**src/rtl/load_extract_unit_if.sv**
```systemverilog
// Request/response and memory-read signals of the load extract unit.
// The slave modport is the unit itself; master is the control FSM / memory side.
interface load_extract_unit_if;
  logic        start;
  logic [2:0]  ld_op;
  logic [31:0] addr;
  logic [31:0] mem_addr;
  logic        mem_rd;
  logic [31:0] mem_rdata;
  logic        busy;
  logic        done;
  logic        err;
  logic [31:0] load_data;
  logic [31:0] mdr_q;

  modport slave (
    input  start, ld_op, addr, mem_rdata,
    output mem_addr, mem_rd, busy, done, err, load_data, mdr_q
  );

  modport master (
    output start, ld_op, addr, mem_rdata,
    input  mem_addr, mem_rd, busy, done, err, load_data, mdr_q
  );
endinterface

```
**src/rtl/load_extract_unit.sv**
```systemverilog
// Fetches one word from data memory with a fixed read latency and returns the
// LW/LH/LHU/LB/LBU register value extracted from the word's low lane.
module load_extract_unit #(
  parameter int unsigned MEM_LATENCY = 1
) (
  input  logic                clk,
  input  logic                reset_n,
  load_extract_unit_if.slave  bus
);

  typedef enum logic [1:0] {StIdle, StRead, StWait, StDone} state_e;

  localparam logic [2:0] OpLw  = 3'b000;
  localparam logic [2:0] OpLh  = 3'b001;
  localparam logic [2:0] OpLhu = 3'b010;
  localparam logic [2:0] OpLb  = 3'b011;
  localparam logic [2:0] OpLbu = 3'b100;

  // Counter holds the remaining wait cycles after the read strobe.
  localparam logic [3:0] CntInit = 4'(MEM_LATENCY - 1);

  state_e      state_q;
  logic [3:0]  cnt_q;
  logic [2:0]  op_q;
  logic [31:0] mem_addr_q;
  logic        mem_rd_q;
  logic        busy_q;
  logic        done_q;
  logic        err_q;
  logic [31:0] load_data_q;
  logic [31:0] mdr_q_q;

  function automatic logic op_legal(logic [2:0] op);
    return op <= OpLbu;
  endfunction

  function automatic logic [31:0] extract(logic [2:0] op, logic [31:0] w);
    logic [31:0] r;
    r = w;
    unique case (op)
      OpLw:    r = w;
      OpLh:    r = {{16{w[15]}}, w[15:0]};
      OpLhu:   r = {16'b0, w[15:0]};
      OpLb:    r = {{24{w[7]}}, w[7:0]};
      OpLbu:   r = {24'b0, w[7:0]};
      default: r = w;
    endcase
    return r;
  endfunction

  always_ff @(posedge clk or negedge reset_n) begin
    if (!reset_n) begin
      state_q     <= StIdle;
      cnt_q       <= '0;
      op_q        <= '0;
      mem_addr_q  <= '0;
      mem_rd_q    <= 1'b0;
      busy_q      <= 1'b0;
      done_q      <= 1'b0;
      err_q       <= 1'b0;
      load_data_q <= '0;
      mdr_q_q     <= '0;
    end else begin
      // Strobes are single-cycle unless re-asserted by a transition below.
      mem_rd_q <= 1'b0;
      done_q   <= 1'b0;
      err_q    <= 1'b0;
      unique case (state_q)
        StIdle: begin
          if (bus.start) begin
            op_q       <= bus.ld_op;
            mem_addr_q <= bus.addr;
            busy_q     <= 1'b1;
            if (op_legal(bus.ld_op)) begin
              mem_rd_q <= 1'b1;
              state_q  <= StRead;
            end else begin
              done_q  <= 1'b1;
              err_q   <= 1'b1;
              state_q <= StDone;
            end
          end
        end
        StRead: begin
          cnt_q   <= CntInit;
          state_q <= StWait;
        end
        StWait: begin
          if (cnt_q != 4'd0) begin
            cnt_q <= cnt_q - 4'd1;
          end else begin
            mdr_q_q     <= bus.mem_rdata;
            load_data_q <= extract(op_q, bus.mem_rdata);
            done_q      <= 1'b1;
            state_q     <= StDone;
          end
        end
        StDone: begin
          busy_q  <= 1'b0;
          state_q <= StIdle;
        end
        default: state_q <= StIdle;
      endcase
    end
  end

  assign bus.mem_addr  = mem_addr_q;
  assign bus.mem_rd    = mem_rd_q;
  assign bus.busy      = busy_q;
  assign bus.done      = done_q;
  assign bus.err       = err_q;
  assign bus.load_data = load_data_q;
  assign bus.mdr_q     = mdr_q_q;

endmodule

```
**src/flat_wrapper.sv**
```systemverilog
// flat-port wrapper written by rule: the top's interface ports become plain ports
module load_extract_unit_flat 
#(
  parameter int unsigned MEM_LATENCY = 1
)
  (clk, reset_n, bus_start, bus_ld_op, bus_addr, bus_mem_rdata, bus_mem_addr, bus_mem_rd, bus_busy, bus_done, bus_err, bus_load_data, bus_mdr_q);
  load_extract_unit_if bus_i ();
  input  logic clk;
  input  logic reset_n;
  input wire logic [$bits(bus_i.start)-1:0] bus_start;
  input wire logic [$bits(bus_i.ld_op)-1:0] bus_ld_op;
  input wire logic [$bits(bus_i.addr)-1:0] bus_addr;
  input wire logic [$bits(bus_i.mem_rdata)-1:0] bus_mem_rdata;
  output wire logic [$bits(bus_i.mem_addr)-1:0] bus_mem_addr;
  output wire logic [$bits(bus_i.mem_rd)-1:0] bus_mem_rd;
  output wire logic [$bits(bus_i.busy)-1:0] bus_busy;
  output wire logic [$bits(bus_i.done)-1:0] bus_done;
  output wire logic [$bits(bus_i.err)-1:0] bus_err;
  output wire logic [$bits(bus_i.load_data)-1:0] bus_load_data;
  output wire logic [$bits(bus_i.mdr_q)-1:0] bus_mdr_q;
  assign bus_i.start = bus_start;
  assign bus_i.ld_op = bus_ld_op;
  assign bus_i.addr = bus_addr;
  assign bus_i.mem_rdata = bus_mem_rdata;
  assign bus_mem_addr = bus_i.mem_addr;
  assign bus_mem_rd = bus_i.mem_rd;
  assign bus_busy = bus_i.busy;
  assign bus_done = bus_i.done;
  assign bus_err = bus_i.err;
  assign bus_load_data = bus_i.load_data;
  assign bus_mdr_q = bus_i.mdr_q;
  load_extract_unit #(.MEM_LATENCY(MEM_LATENCY)) u_core (.clk(clk), .reset_n(reset_n), .bus(bus_i));
endmodule
```
**config.mk**
```make
export PLATFORM = asap7
export DESIGN_NAME = load_extract_unit_flat
export DESIGN_NICKNAME = d
export VERILOG_FILES = /design/src/rtl/load_extract_unit_if.sv /design/src/rtl/load_extract_unit.sv /design/src/flat_wrapper.sv
export SDC_FILE = /design/constraint.sdc
export NUM_CORES = 1
export LEC_CHECK = 0
export ABC_AREA = 0
export BUFFER_PORTS_ARGS = -buffer_cell BUFx4_ASAP7_75t_R
export CELL_PAD_IN_SITES_DETAIL_PLACEMENT = 0
export CELL_PAD_IN_SITES_GLOBAL_PLACEMENT = 1
export CORE_MARGIN = 1.2
export CORE_UTILIZATION = 41
export CORNER = BC
export DETAILED_ROUTE_END_ITERATION = 12
export PLACE_DENSITY_LB_ADDON = 0.3
export SYNTH_ARGS = -nofsm -noshare
export SYNTH_HDL_FRONTEND = slang
export SYNTH_SLANG_ARGS = --single-unit
export TNS_END_PERCENT = 5
```
**constraint.sdc**
```tcl
# times in ps, capacitances in fF
create_clock -name clk -period 220 [get_ports clk]
set_clock_uncertainty 15 [all_clocks]
set_input_delay 22 -clock clk [delete_from_list [all_inputs] [get_ports clk]]
set_output_delay 22 -clock clk [all_outputs]
set_load 3 [all_outputs]
```
Yosys cells after proc, flatten, opt, wreduce, memory -nomap -nowiden
Index checks and enable logic that the tools add are counted.
{"block": "totals", "wordCells": 49, "ff_bits": 109, "input_bits": 70}
{"block": "op_classes", "muxes": 17, "n_reduce_logical": 9, "n_addsub": 1, "magnitude_cmp": 1, "n_eq_ne": 10, "bitwise_logic": 1}
{"operator": "case mux 32 bit (4 select lines)", "count": 1}
{"operator": "AND reduction 2 bit", "count": 5}
{"operator": "2-to-1 mux 1 bit", "count": 8}
{"operator": "case mux 2 bit (4 select lines)", "count": 1}
{"operator": "case mux 4 bit (2 select lines)", "count": 1}
{"operator": "== test 3 x 2 -> 1 bit (second input constant)", "count": 2}
{"operator": "2-to-1 mux 2 bit", "count": 3}
{"operator": "== test 2 bit (second input constant)", "count": 2}
{"operator": "2-to-1 mux 4 bit", "count": 1}
{"operator": "inequality test 2 bit (second input constant)", "count": 2}
{"operator": "case mux 1 bit (2 select lines)", "count": 2}
{"operator": "nonzero test 2 bit", "count": 2}
{"operator": "nonzero test 4 bit", "count": 1}
{"operator": "subtractor 4 x 1 -> 4 bit (second input constant)", "count": 1}
{"operator": "== test 3 x 1 -> 1 bit (second input constant)", "count": 1}
{"operator": "== test 3 bit (second input constant)", "count": 1}
{"operator": "<= comparator 3 bit (second input constant)", "count": 1}
{"operator": "== test 2 x 1 -> 1 bit (second input constant)", "count": 1}
{"operator": "zero test 2 bit", "count": 1}
{"operator": "inequality test 2 x 1 -> 1 bit (second input constant)", "count": 1}
{"operator": "NOT 1 bit", "count": 1}

Longest topological paths before layout
Gate-level depths: netlist (run 1).
{"block": "logic_depth", "ltp_word": 4, "ltp_mapped": 6}

Worst setup path before layout (run 1)
No wires, ideal clock.
{"block": "synth_timing", "path_kind": "register -> register", "start": "register u_core.state_q[0]", "end": "register u_core.mem_addr_q[19], in the netlist u_core.bus.mem_addr[19]", "arrival_ps": 159.5, "path_buffers": 2, "required_ps": 190.2, "stages_incl_launch_ff": 6, "setup_time_ps": 14.8, "slack_ps": 30.7, "cell_sequence": "DFFASRHQNx1 > BUFx3 > AND3x1 > BUFx2 > AND2x2 > AO21x1"}
{"block": "synth_between", "elab_chain_cells": 2}
{"item": "start: declaration", "line_no": "load_extract_unit.sv:22", "text": "state_e state_q;"}
{"item": "start signal: assignment", "line_no": "load_extract_unit.sv:53", "text": "state_q <= StIdle;"}
{"item": "start signal: assignment", "line_no": "load_extract_unit.sv:76", "text": "state_q <= StRead;"}
{"item": "start signal: assignment", "line_no": "load_extract_unit.sv:80", "text": "state_q <= StDone;"}
{"item": "zero test 2 bit", "line_no": "load_extract_unit.sv:68", "text": "unique case (state_q)"}
{"item": "AND reduction 2 bit (no source line)"}
{"item": "end signal: assignment", "line_no": "load_extract_unit.sv:72", "text": "mem_addr_q <= bus.addr;"}
{"item": "end: declaration", "line_no": "load_extract_unit.sv:25", "text": "logic [31:0] mem_addr_q;"}
No other way between the ends.
A chain may end at the register's enable or synchronous reset.

Final worst setup path (run 1)
{"block": "layout_timing", "start": "register u_core.cnt_q[2]", "end": "register u_core.mdr_q_q[0], in the netlist u_core.bus.mdr_q[0]"}
{"block": "layout_between", "elab_chain_cells": 3}
{"item": "start: declaration", "line_no": "load_extract_unit.sv:23", "text": "logic [3:0] cnt_q;"}
{"item": "start signal: assignment", "line_no": "load_extract_unit.sv:85", "text": "cnt_q <= CntInit;"}
{"item": "start signal: assignment", "line_no": "load_extract_unit.sv:90", "text": "cnt_q <= cnt_q - 4'd1;"}
{"item": "nonzero test 4 bit", "line_no": "load_extract_unit.sv:89", "text": "if (cnt_q != 4'd0) begin"}
{"item": "NOT 1 bit (no source line)"}
{"item": "AND reduction 2 bit (no source line)"}
{"item": "end signal: assignment", "line_no": "load_extract_unit.sv:92", "text": "mdr_q_q <= bus.mem_rdata;"}
{"item": "end: declaration", "line_no": "load_extract_unit.sv:31", "text": "logic [31:0] mdr_q_q;"}
No other way between the ends.

==> results of run 1 <==
==> flip-flops by register name, indices dropped and copies added (netlist names) <==
signal                count
u_core.bus.mem_addr      32
u_core.state_q            2
u_core.bus.mdr_q         32
u_core.bus.busy           1
u_core.bus.mem_rd         1
u_core.bus.done           1
u_core.op_q               3
u_core.bus.err            1
u_core.cnt_q              4
u_core.bus.load_data     24
==> layout make-up <==
class / count / area (µm²)
fill: 834 / 53.1
sequential: 101 / 38.3
timing repair buffer: 354 / 31.1
multi-input combinational: 221 / 21.9
inverter: 108 / 4.72
tie: 101 / 4.42
tap: 92 / 2.68
clock buffer: 13 / 1.85
clock inverter: 3 / 0.248
==> Yosys cell counts <==
| library cell | count |
|---|---|
| AND2x2 | 70 |
| AND2x4 | 1 |
| AND3x1 | 3 |
| AND4x1 | 1 |
| AO21x1 | 57 |
| AO21x2 | 11 |
| AO221x1 | 16 |
| AO22x1 | 1 |
| AO32x1 | 2 |
| AOI22x1 | 8 |
| BUFx12f | 1 |
| BUFx2 | 24 |
| BUFx3 | 4 |
| BUFx6f | 2 |
| DFFASRHQNx1 | 101 |
| INVx1 | 108 |
| NAND2x1 | 4 |
| NAND2x2 | 1 |
| NOR2x1 | 1 |
| NOR2x2 | 1 |
| NOR3x1 | 1 |
| OA21x2 | 22 |
| OAI21x1 | 2 |
| OAI22x1 | 1 |
| OR2x2 | 4 |
| OR3x1 | 11 |
| OR4x1 | 1 |
| TIEHIx1 | 1 |
| XNOR2x2 | 1 |
| XOR2x2 | 1 |
==> kinds of logic after synthesis <==
group,Yosys count
buffers and inverters,139
AOI/OAI and AO/OA,120
DFF,101
and+or+nand+nor,99
xor gates and xnor gates,2
other,1
==> where the power goes <==
part           internal (mW)  switching [mW]  total [mW]
sequential              1.16           0.129        1.29
combinational           1.39            1.20        2.58
clock                  0.229           0.234       0.463
total                   2.78            1.56        4.34
==> through the flow <==
step	utilization [%]	total power [mW]	hold slack, ps	cells	cell area [µm²]
global route	66.5	4.49	0.464	993	105
floorplan	-	2.96	-9.90	562	71.9
finish	66.5	4.34	3.56	993	105
global placement	57.2	3.66	23.9	804	90.5
CTS	66.1	4.35	-15.1	985	105
detailed placement	57.2	3.69	23.7	804	90.5
==> path summary, 6_finish.rpt <==
| kind | endpoint | slack [ps] |
|---|---|---|
| max | u_core.bus.mdr_q[0] | 1 |
| min | u_core.bus.mem_addr[28] | 4 |
| max reg2reg | u_core.bus.mdr_q[0] | 1 |
| min reg2reg | u_core.bus.load_data[8] | 24 |
| max in group asynchronous | u_core.bus.mem_addr[31] | 108 |
| min in group asynchronous | u_core.bus.mdr_q[21] | 7 |
==> per-layer routing <==
| metal | vias up | GRT usage [%] | wire, µm |
|---|---|---|---|
| M6 | 0 | 0 | 0 |
| M4 | 91 | 3.47 | 195 |
| M7 | - | 0 | 0 |
| M2 | 3018 | 19.3 | 587 |
| M1 | 2201 | - | - |
| M5 | 0 | 3.35 | 82 |
| M3 | 396 | 17.5 | 782 |
==> placed cells by master (no fill, tap or decap), types with 2 or more instances in the layout <==
cell / netlist / layout
INVx1: 108 / 108
TIEHIx1: 1 / 101
INVx3: 0 / 2
BUFx6f: 2 / 4
OAI21x1: 2 / 2
BUFx3: 4 / 8
NAND2x1: 4 / 4
OR3x1: 11 / 11
AO32x1: 2 / 2
AO21x2: 11 / 11
BUFx2: 24 / 173
OR2x2: 4 / 4
AND3x1: 3 / 3
AND2x2: 70 / 70
DFFASRHQNx1: 101 / 101
AO221x1: 16 / 16
AO21x1: 57 / 57
OA21x2: 22 / 22
AOI22x1: 8 / 8
BUFx4: 0 / 178
BUFx12: 0 / 4
==> worst max-delay path, stage by stage (launching register included) <==
cell         delay (ps)
DFFASRHQNx1          60
NAND2x2              12
OR4x1                32
BUFx6f               21
AND2x2               27
AO21x2               17
BUFx2                13
==> flow_summary.ini, run 1 <==
[global_routing]
grt_overflow = 0
grt_pass1_vias = 5611
grtUsageTotal_pct = 8.88
grt_pass1_wl_mm = 2.67
grt_max_degree = 49

[floorplan]
start_util_pct = 42.7
die_area_um2 = 232
coreArea_um2 = 158
die_h_um = 15.2
row_count = 46
dieWidth_um = 15.2
boundaryPins = 170

[clock_network]
ctsHoldBuffers = 165
max-clock-path-buffers = 2
ctsResizeCount = 0
cts.reportedPaths.clkPinSlew_ps = 21
cts_made_buffers = 9
root_buffer = BUFx4
cts_htree_levels = 3
clk_latency_ps = 50
clock-sinks = 101
postCtsSetupBuffers = 0
cts_tree = done

[timing]
tightest_slew_ps = 168
finalCritPeriodShare_pct = 99.5
rsz0062_at_grt = false
drv_slew = 0
fin_crit_ps = 219
setup_ws_ps = 1.19
slew_headroom_pct = 47.6
tns_ps = 0
hold_viol_final = 0
setup_violations = 0
fmaxAchievable_ghz = 4.57

[yosys]
yosys.area.top_type = DFFASRHQNx1
yosys_warnings = 1
synth_comb_area_leader = compound AO/OA/AOI/OAI gates
synth.avg_cell_area_um2 = 0.146
synthXorXnorAreaFrac_pct = 0.475
synth.top_cells.by_area = DFFASRHQNx1, AND2x2, AO21x1
synth_simple_gate_area_share_pct = 13.2
synthDistinctLibCells = 30
yosys.area_share.adder_pct = 0
synth_cells = 462
syn-cell-area_um2 = 67.6
synth-seq-cells = 101
synth_top_area_share_pct = 56.7
synth-seq-area-share_pct = 56.7
synth_compound_area_share_pct = 18.6

[power_and_ir_drop]
irDropWorstVdd_v = 0.0127
p_leak_nw = 52.5
power_density_nw_per_um2 = 41200

[worst_setup_path]
worstSetupEndpointType = register
worstRegToRegCells = 6
startpoint_type = register
cp.required_ps = 252
cp.arrival_ps = 251
r2r_start = u_core.cnt_q[2]
cp_max_fo = 43
crit_path_start = u_core.cnt_q[2]
crit_type = reg -> reg

[route]
drc_errors = 0
drt_pass1_iterations = 6
num_vias = 5706
route.detailed.vias_per_inst = 5.75
drt-total-wl_mm = 1.65
drtIter0Drc = 120
wl_per_cell_um = 1.66
postRouteAntennaNets = 0

[place]
dp_hpwl_mm = 1.14
gp_congestion = 0.554
dpl_worst_slack_ps = 18.6
io_buffers = 169

[layout]
drive_above_1_share_pct = 53.5
antenna_cells = 0
nNetsFinal = 966
syn2layout_area_growth_pct = 55.7

[hold_path]
hp-class = in -> reg
hold_start = bus_addr[28]
holdPathStages = 4

[run]
maxCapViolations = 0

[run_status]
status = finished, final reports clean
Power figures use the tool's default switching activity.
==> inputs of run 2 (changes only) <==
--- a/config.mk
+++ b/config.mk
@@ -13,6 +13,7 @@
 export CORE_UTILIZATION = 41
 export CORNER = BC
 export DETAILED_ROUTE_END_ITERATION = 12
+export HOLD_SLACK_MARGIN = 10.0
 export PLACE_DENSITY_LB_ADDON = 0.3
 export SYNTH_ARGS = -nofsm -noshare
 export SYNTH_HDL_FRONTEND = slang
==> run 2 against run 1 <==
Net effect: global-route usage is essentially flat; power is 1.2% higher; non-clock buffer count up 59; clock-buffer cell count unchanged; sequential power hardly changed; fmax up 0.19%; critical path type unchanged; critical endpoint unchanged.
==> flow_summary.ini, run 2 (same netlist as run 1, synthesis figures left out) <==
[run_status]
status = finished, final reports clean

[place]
gp_congestion = 0.554
io_buffers = 169
dp_hpwl_mm = 1.14
place_inst = 804

[clock_network]
cts_made_buffers = 9
cts.reportedPaths.clkPinSlew_ps = 23
clock-sinks = 101
cts_htree_levels = 3
postCtsSetupBuffers = 0
root_buffer = BUFx4
clk_latency_ps = 50
max-clock-path-buffers = 2
cts_tree = done

[timing]
hold_viol_final = 0
tightest_slew_ps = 172
rsz0062_at_grt = false
slew_headroom_pct = 46.2
setup_violations = 0
drv_slew = 0
fmaxAchievable_ghz = 4.58
fin_crit_ps = 218
tns_ps = 0
finalCritPeriodShare_pct = 99.3

[global_routing]
grt_overflow = 0
grt_pass1_wl_mm = 2.68
grt_pass1_vias = 5610
grtUsageTotal_pct = 8.93
grt_max_degree = 49

[route]
route.detailed.vias_per_inst = 5.73
dr_wl_m4_um = 183
num_vias = 6028
drt-total-wl_mm = 1.72
highest_layer = M5
drc_errors = 0
m2_length_um = 621
wl_m3_um = 829
postRouteAntennaNets = 0
drtIter0Drc = 126
drt_pass1_iterations = 6
wl_per_cell_um = 1.63

[floorplan]
boundaryPins = 170
start_util_pct = 42.7
dieWidth_um = 15.2
die_area_um2 = 232
die_h_um = 15.2
coreArea_um2 = 158
row_count = 46

[layout]
n_fill_cell = 792
layout_commonest_cell = BUFx2
syn2layout_area_growth_pct = 62.1
drive_above_1_share_pct = 56.4
multi_input_comb_area_um2 = 21.9
finalNonFillerCells = 1052
antenna_cells = 0
final_cell_mix = BUFx2, BUFx4, INVx1
nNetsFinal = 1025
final-seq-area_um2 = 38.3

[worst_setup_path]
ff2ff_setup_slack_ps = 2
max_stage_delay_ps = 60
r2r-end = u_core.bus.mdr_q[0]
startpoint_type = register
worstSetupEndpointType = register
crit_type = reg -> reg
worstRegToRegCells = 6
slowest_stage = DFFASRHQNx1
cp_top_family = simple AND/OR/NAND/NOR gates
cp_max_fo = 43
worst-path-buf-inv = 2
crit_chain = NAND2x2, OR4x1, BUFx6f, AND2x2, AO21x2, BUFx2
r2r_start = u_core.cnt_q[2]
cp.required_ps = 252
cp.arrival_ps = 250

[run]
maxCapViolations = 0

[power_and_ir_drop]
p_leak_nw = 55.7
irDropWorstVdd_v = 0.0130
power_mw = 4.39
power_density_nw_per_um2 = 40100

[hold_path]
hold_start = bus_mem_rdata[18]
hold_end = u_core.bus.mdr_q[18]
hp-class = in -> reg
holdPathStages = 5
[run 2: cell types whose count changed in the layout (fill, tap and decap cells not counted)]
cell | previous run | this run
BUFx2 | 173 | 232
[run 2: worst register-to-register path, stage delays in order, from the launching register on]
cell	delay, ps
DFFASRHQNx1	60
NAND2x2	13
OR4x1	32
BUFx6f	21
AND2x2	45
AO21x2	17
BUFx2	13
[run 2: repair_timing]
action / 4_1_cts / 5_1_grt
endpoints found under the hold margin: 154 / 39
hold buffers: 167 / 65
gates resized for setup: 0 / 0
[run 2: through the flow]
| stage | setup WS [ps] | util [%] | hold slack, ps | instance area (µm²) |
|---|---|---|---|---|
| floorplan | 30.7 | - | -9.90 | 71.9 |
| global placement | 22.1 | 57.2 | 23.9 | 90.5 |
| detailed placement | 18.6 | 57.2 | 23.7 | 90.5 |
| CTS | 12.9 | 66.2 | -16.0 | 105 |
| global route | 2.86 | 69.2 | 10.2 | 110 |
| finish | 1.60 | 69.2 | 11.8 | 110 |
[run 2: metal layers]
layer / global-route usage [%] / vias to the layer above
M1: - / 2319
M7: 0 / -
M4: 3.61 / 90
M5: 3.33 / 0
M3: 17.6 / 400
M2: 19.4 / 3219
M6: 0 / 0
[run 2: how the worst max path moves through the flow]
stage	start	cells after the start	slack, ps	end
2_1_floorplan	u_core.state_q[0]	5	31	u_core.bus.mem_addr[19]
3_3_place_gp	u_core.cnt_q[2]	5	22	u_core.bus.load_data[10]
3_5_place_dp	u_core.cnt_q[2]	5	19	u_core.bus.load_data[10]
4_1_cts	u_core.state_q[0]	6	13	u_core.bus.mem_addr[2]
5_1_grt	u_core.state_q[0]	6	3	u_core.bus.mem_addr[31]
6_report	u_core.cnt_q[2]	6	2	u_core.bus.mdr_q[0]
[run 2: cell type report]
class,instances,area share [%]
clock buffer,13,1.69
timing repair buffer,413,32.4
sequential,101,35.0
tap,92,2.45
clock inverter,3,0.226
multi-input combinational,221,20.0
tie,101,4.03
inverter,108,4.31
[run 2: power by group]
| group | leakage, nW | switching, mW | internal [mW] |
|---|---|---|---|
| combinational | 42.2 | 1.21 | 1.42 |
| sequential | 11.6 | 0.129 | 1.16 |
| clock | 1.78 | 0.235 | 0.229 |
| total | 55.7 | 1.58 | 2.81 |
==> inputs of run 3 (changes only) <==
--- a/config.mk
+++ b/config.mk
@@ -10,8 +10,9 @@
 export CELL_PAD_IN_SITES_DETAIL_PLACEMENT = 0
 export CELL_PAD_IN_SITES_GLOBAL_PLACEMENT = 1
 export CORE_MARGIN = 1.2
-export CORE_UTILIZATION = 41
+export CORE_UTILIZATION = 44
 export CORNER = BC
+export CTS_CLUSTER_SIZE = 8
 export DETAILED_ROUTE_END_ITERATION = 12
 export HOLD_SLACK_MARGIN = 10.0
 export PLACE_DENSITY_LB_ADDON = 0.3
==> constraint.sdc (replaced) <==
# times in ps, capacitances in fF
create_clock -name clk -period 265 [get_ports clk]
set_clock_uncertainty 15 [all_clocks]
set_input_delay 26.5 -clock clk [delete_from_list [all_inputs] [get_ports clk]]
set_output_delay 26.5 -clock clk [all_outputs]
set_load 3 [all_outputs]
==> run 3 against run 2 <==
Net effect: non-clock buffer count down 64; clock-buffer cell count up 3; die area down 5.8%; cell area down 4.7%; wire length down 6.8%; power down 19%; first-iteration DRC count up 3.2%; global-route usage up 0.14 points; final cell count down 6.3%; combinational power down 19%.
==> flow_summary.ini, run 3 (same netlist as run 1, synthesis figures left out) <==
[layout]
nNetsFinal = 961
antenna_cells = 0
syn2layout_area_growth_pct = 54.4
final_util_pct = 69.8
layout_commonest_cell = BUFx4
final_cell_mix = BUFx4, BUFx2, INVx1
drive_above_1_share_pct = 53.2

[run_status]
status = finished, final reports clean

[hold_path]
hp-class = in -> reg
hold_start = bus_start

[floorplan]
die_area_um2 = 219
start_util_pct = 45.2
dieWidth_um = 14.8
boundaryPins = 170
die_h_um = 14.8
row_count = 45
coreArea_um2 = 150

[route]
postRouteAntennaNets = 0
wl_per_cell_um = 1.62
drc_errors = 0
drt_pass1_iterations = 4
drt-total-wl_mm = 1.60
drtIter0Drc = 130
route.detailed.vias_per_inst = 5.77
num_vias = 5692

[worst_setup_path]
cp-endpoint = u_core.bus.mdr_q[4]
r2r_start = u_core.cnt_q[2]
cp.arrival_ps = 244
cp.required_ps = 296
crit_type = reg -> reg
crit_chain = NAND2x2, OR4x1, BUFx6f, AND2x2, AO21x2, BUFx2
cp.depth = 6
crit_path_start = u_core.cnt_q[2]
worstRegToRegCells = 6
cp_max_fo = 47
ff2ff_setup_slack_ps = 52
worst-path-buf-inv = 2
worstSetupEndpointType = register
max_stage_delay_ps = 60
cp_top_family = simple AND/OR/NAND/NOR gates
startpoint_type = register
r2r-end = u_core.bus.mdr_q[4]
slowest_stage = DFFASRHQNx1

[global_routing]
grt_max_degree = 60
grt_pass1_vias = 5507
grt_overflow = 0
grtUsageTotal_pct = 9.07
grt_pass1_wl_mm = 2.55

[clock_network]
max-clock-path-buffers = 2
cts_tree = done
cts.reportedPaths.clkPinSlew_ps = 19
clk_latency_ps = 48
root_buffer = BUFx4
clock-sinks = 101
cts_made_buffers = 9
cts_htree_levels = 3

[timing]
tns_ps = 0
drv_slew = 0
whs_ps = 13.4
finalCritPeriodShare_pct = 80.5
slew_headroom_pct = 31.6
hold_viol_final = 0
tightest_slew_ps = 219
fmaxAchievable_ghz = 4.69
rsz0062_at_grt = false
setup_violations = 0
fin_crit_ps = 213
setup_ws_ps = 51.7

[power_and_ir_drop]
p_leak_nw = 51.6
irDropWorstVdd_v = 0.00759
power_density_nw_per_um2 = 34000
power_mw = 3.54

[place]
io_buffers = 169
dp_hpwl_mm = 1.08
dpl_worst_slack_ps = 63.1
gp_congestion = 0.558

[run]
maxCapViolations = 0
-- run 3: layer usage --
layer	vias to the layer above	wire, µm	GRT usage (%)
M1	2191	-	-
M2	3019	541	18.7
M3	388	777	18.4
M4	94	196	3.91
M5	0	86	3.34
M6	0	0	0
M7	-	0	0
-- run 3: worst min-delay path by stage --
stage | to | slack (ps) | cells past startpoint
final | u_core.bus.mem_addr[28] | 13 | 5
after global placement | u_core.bus.load_data[8] | 23 | 1
after floorplan | u_core.bus.busy | -5 | 0
after detailed placement | u_core.bus.load_data[13] | 23 | 1
after global routing | u_core.bus.mem_addr[20] | 12 | 5
after CTS | u_core.bus.mem_addr[5] | -10 | 3
-- run 3: report_power, final --
part	switching, mW	internal, mW	total [mW]
sequential	0.105	0.964	1.07
combinational	0.997	1.14	2.14
clock	0.176	0.160	0.335
-- run 3: final cells by class --
cell class	count	area (µm²)
multi-input combinational	221	21.9
tap	90	2.62
inverter	108	4.72
timing repair buffer	349	30.6
clock buffer	16	1.79
tie	101	4.42
fill	758	45.2
sequential	101	38.3
-- run 3: per-stage QoR --
stage               instances  area (µm²)
finish                    986         104
global route              986         104
CTS                       976         104
detailed placement        797        89.9
global placement          797        89.9
floorplan                 562        71.9
-- run 3: tightest hold or removal path, delay by kind of cell --
kind,cells,cell delay (ps)
AOI/OAI and AO/OA,1,12
buffers and inverters,3,33
and+or+nand+nor,1,18
-- run 3: timing repair --
item / CTS / global route
setup buffers: 0 / 0
gates resized for setup: 0 / 0
hold endpoints to repair: 155 / 8
endpoints found under the setup margin: 0 / 0
hold buffers: 163 / 10
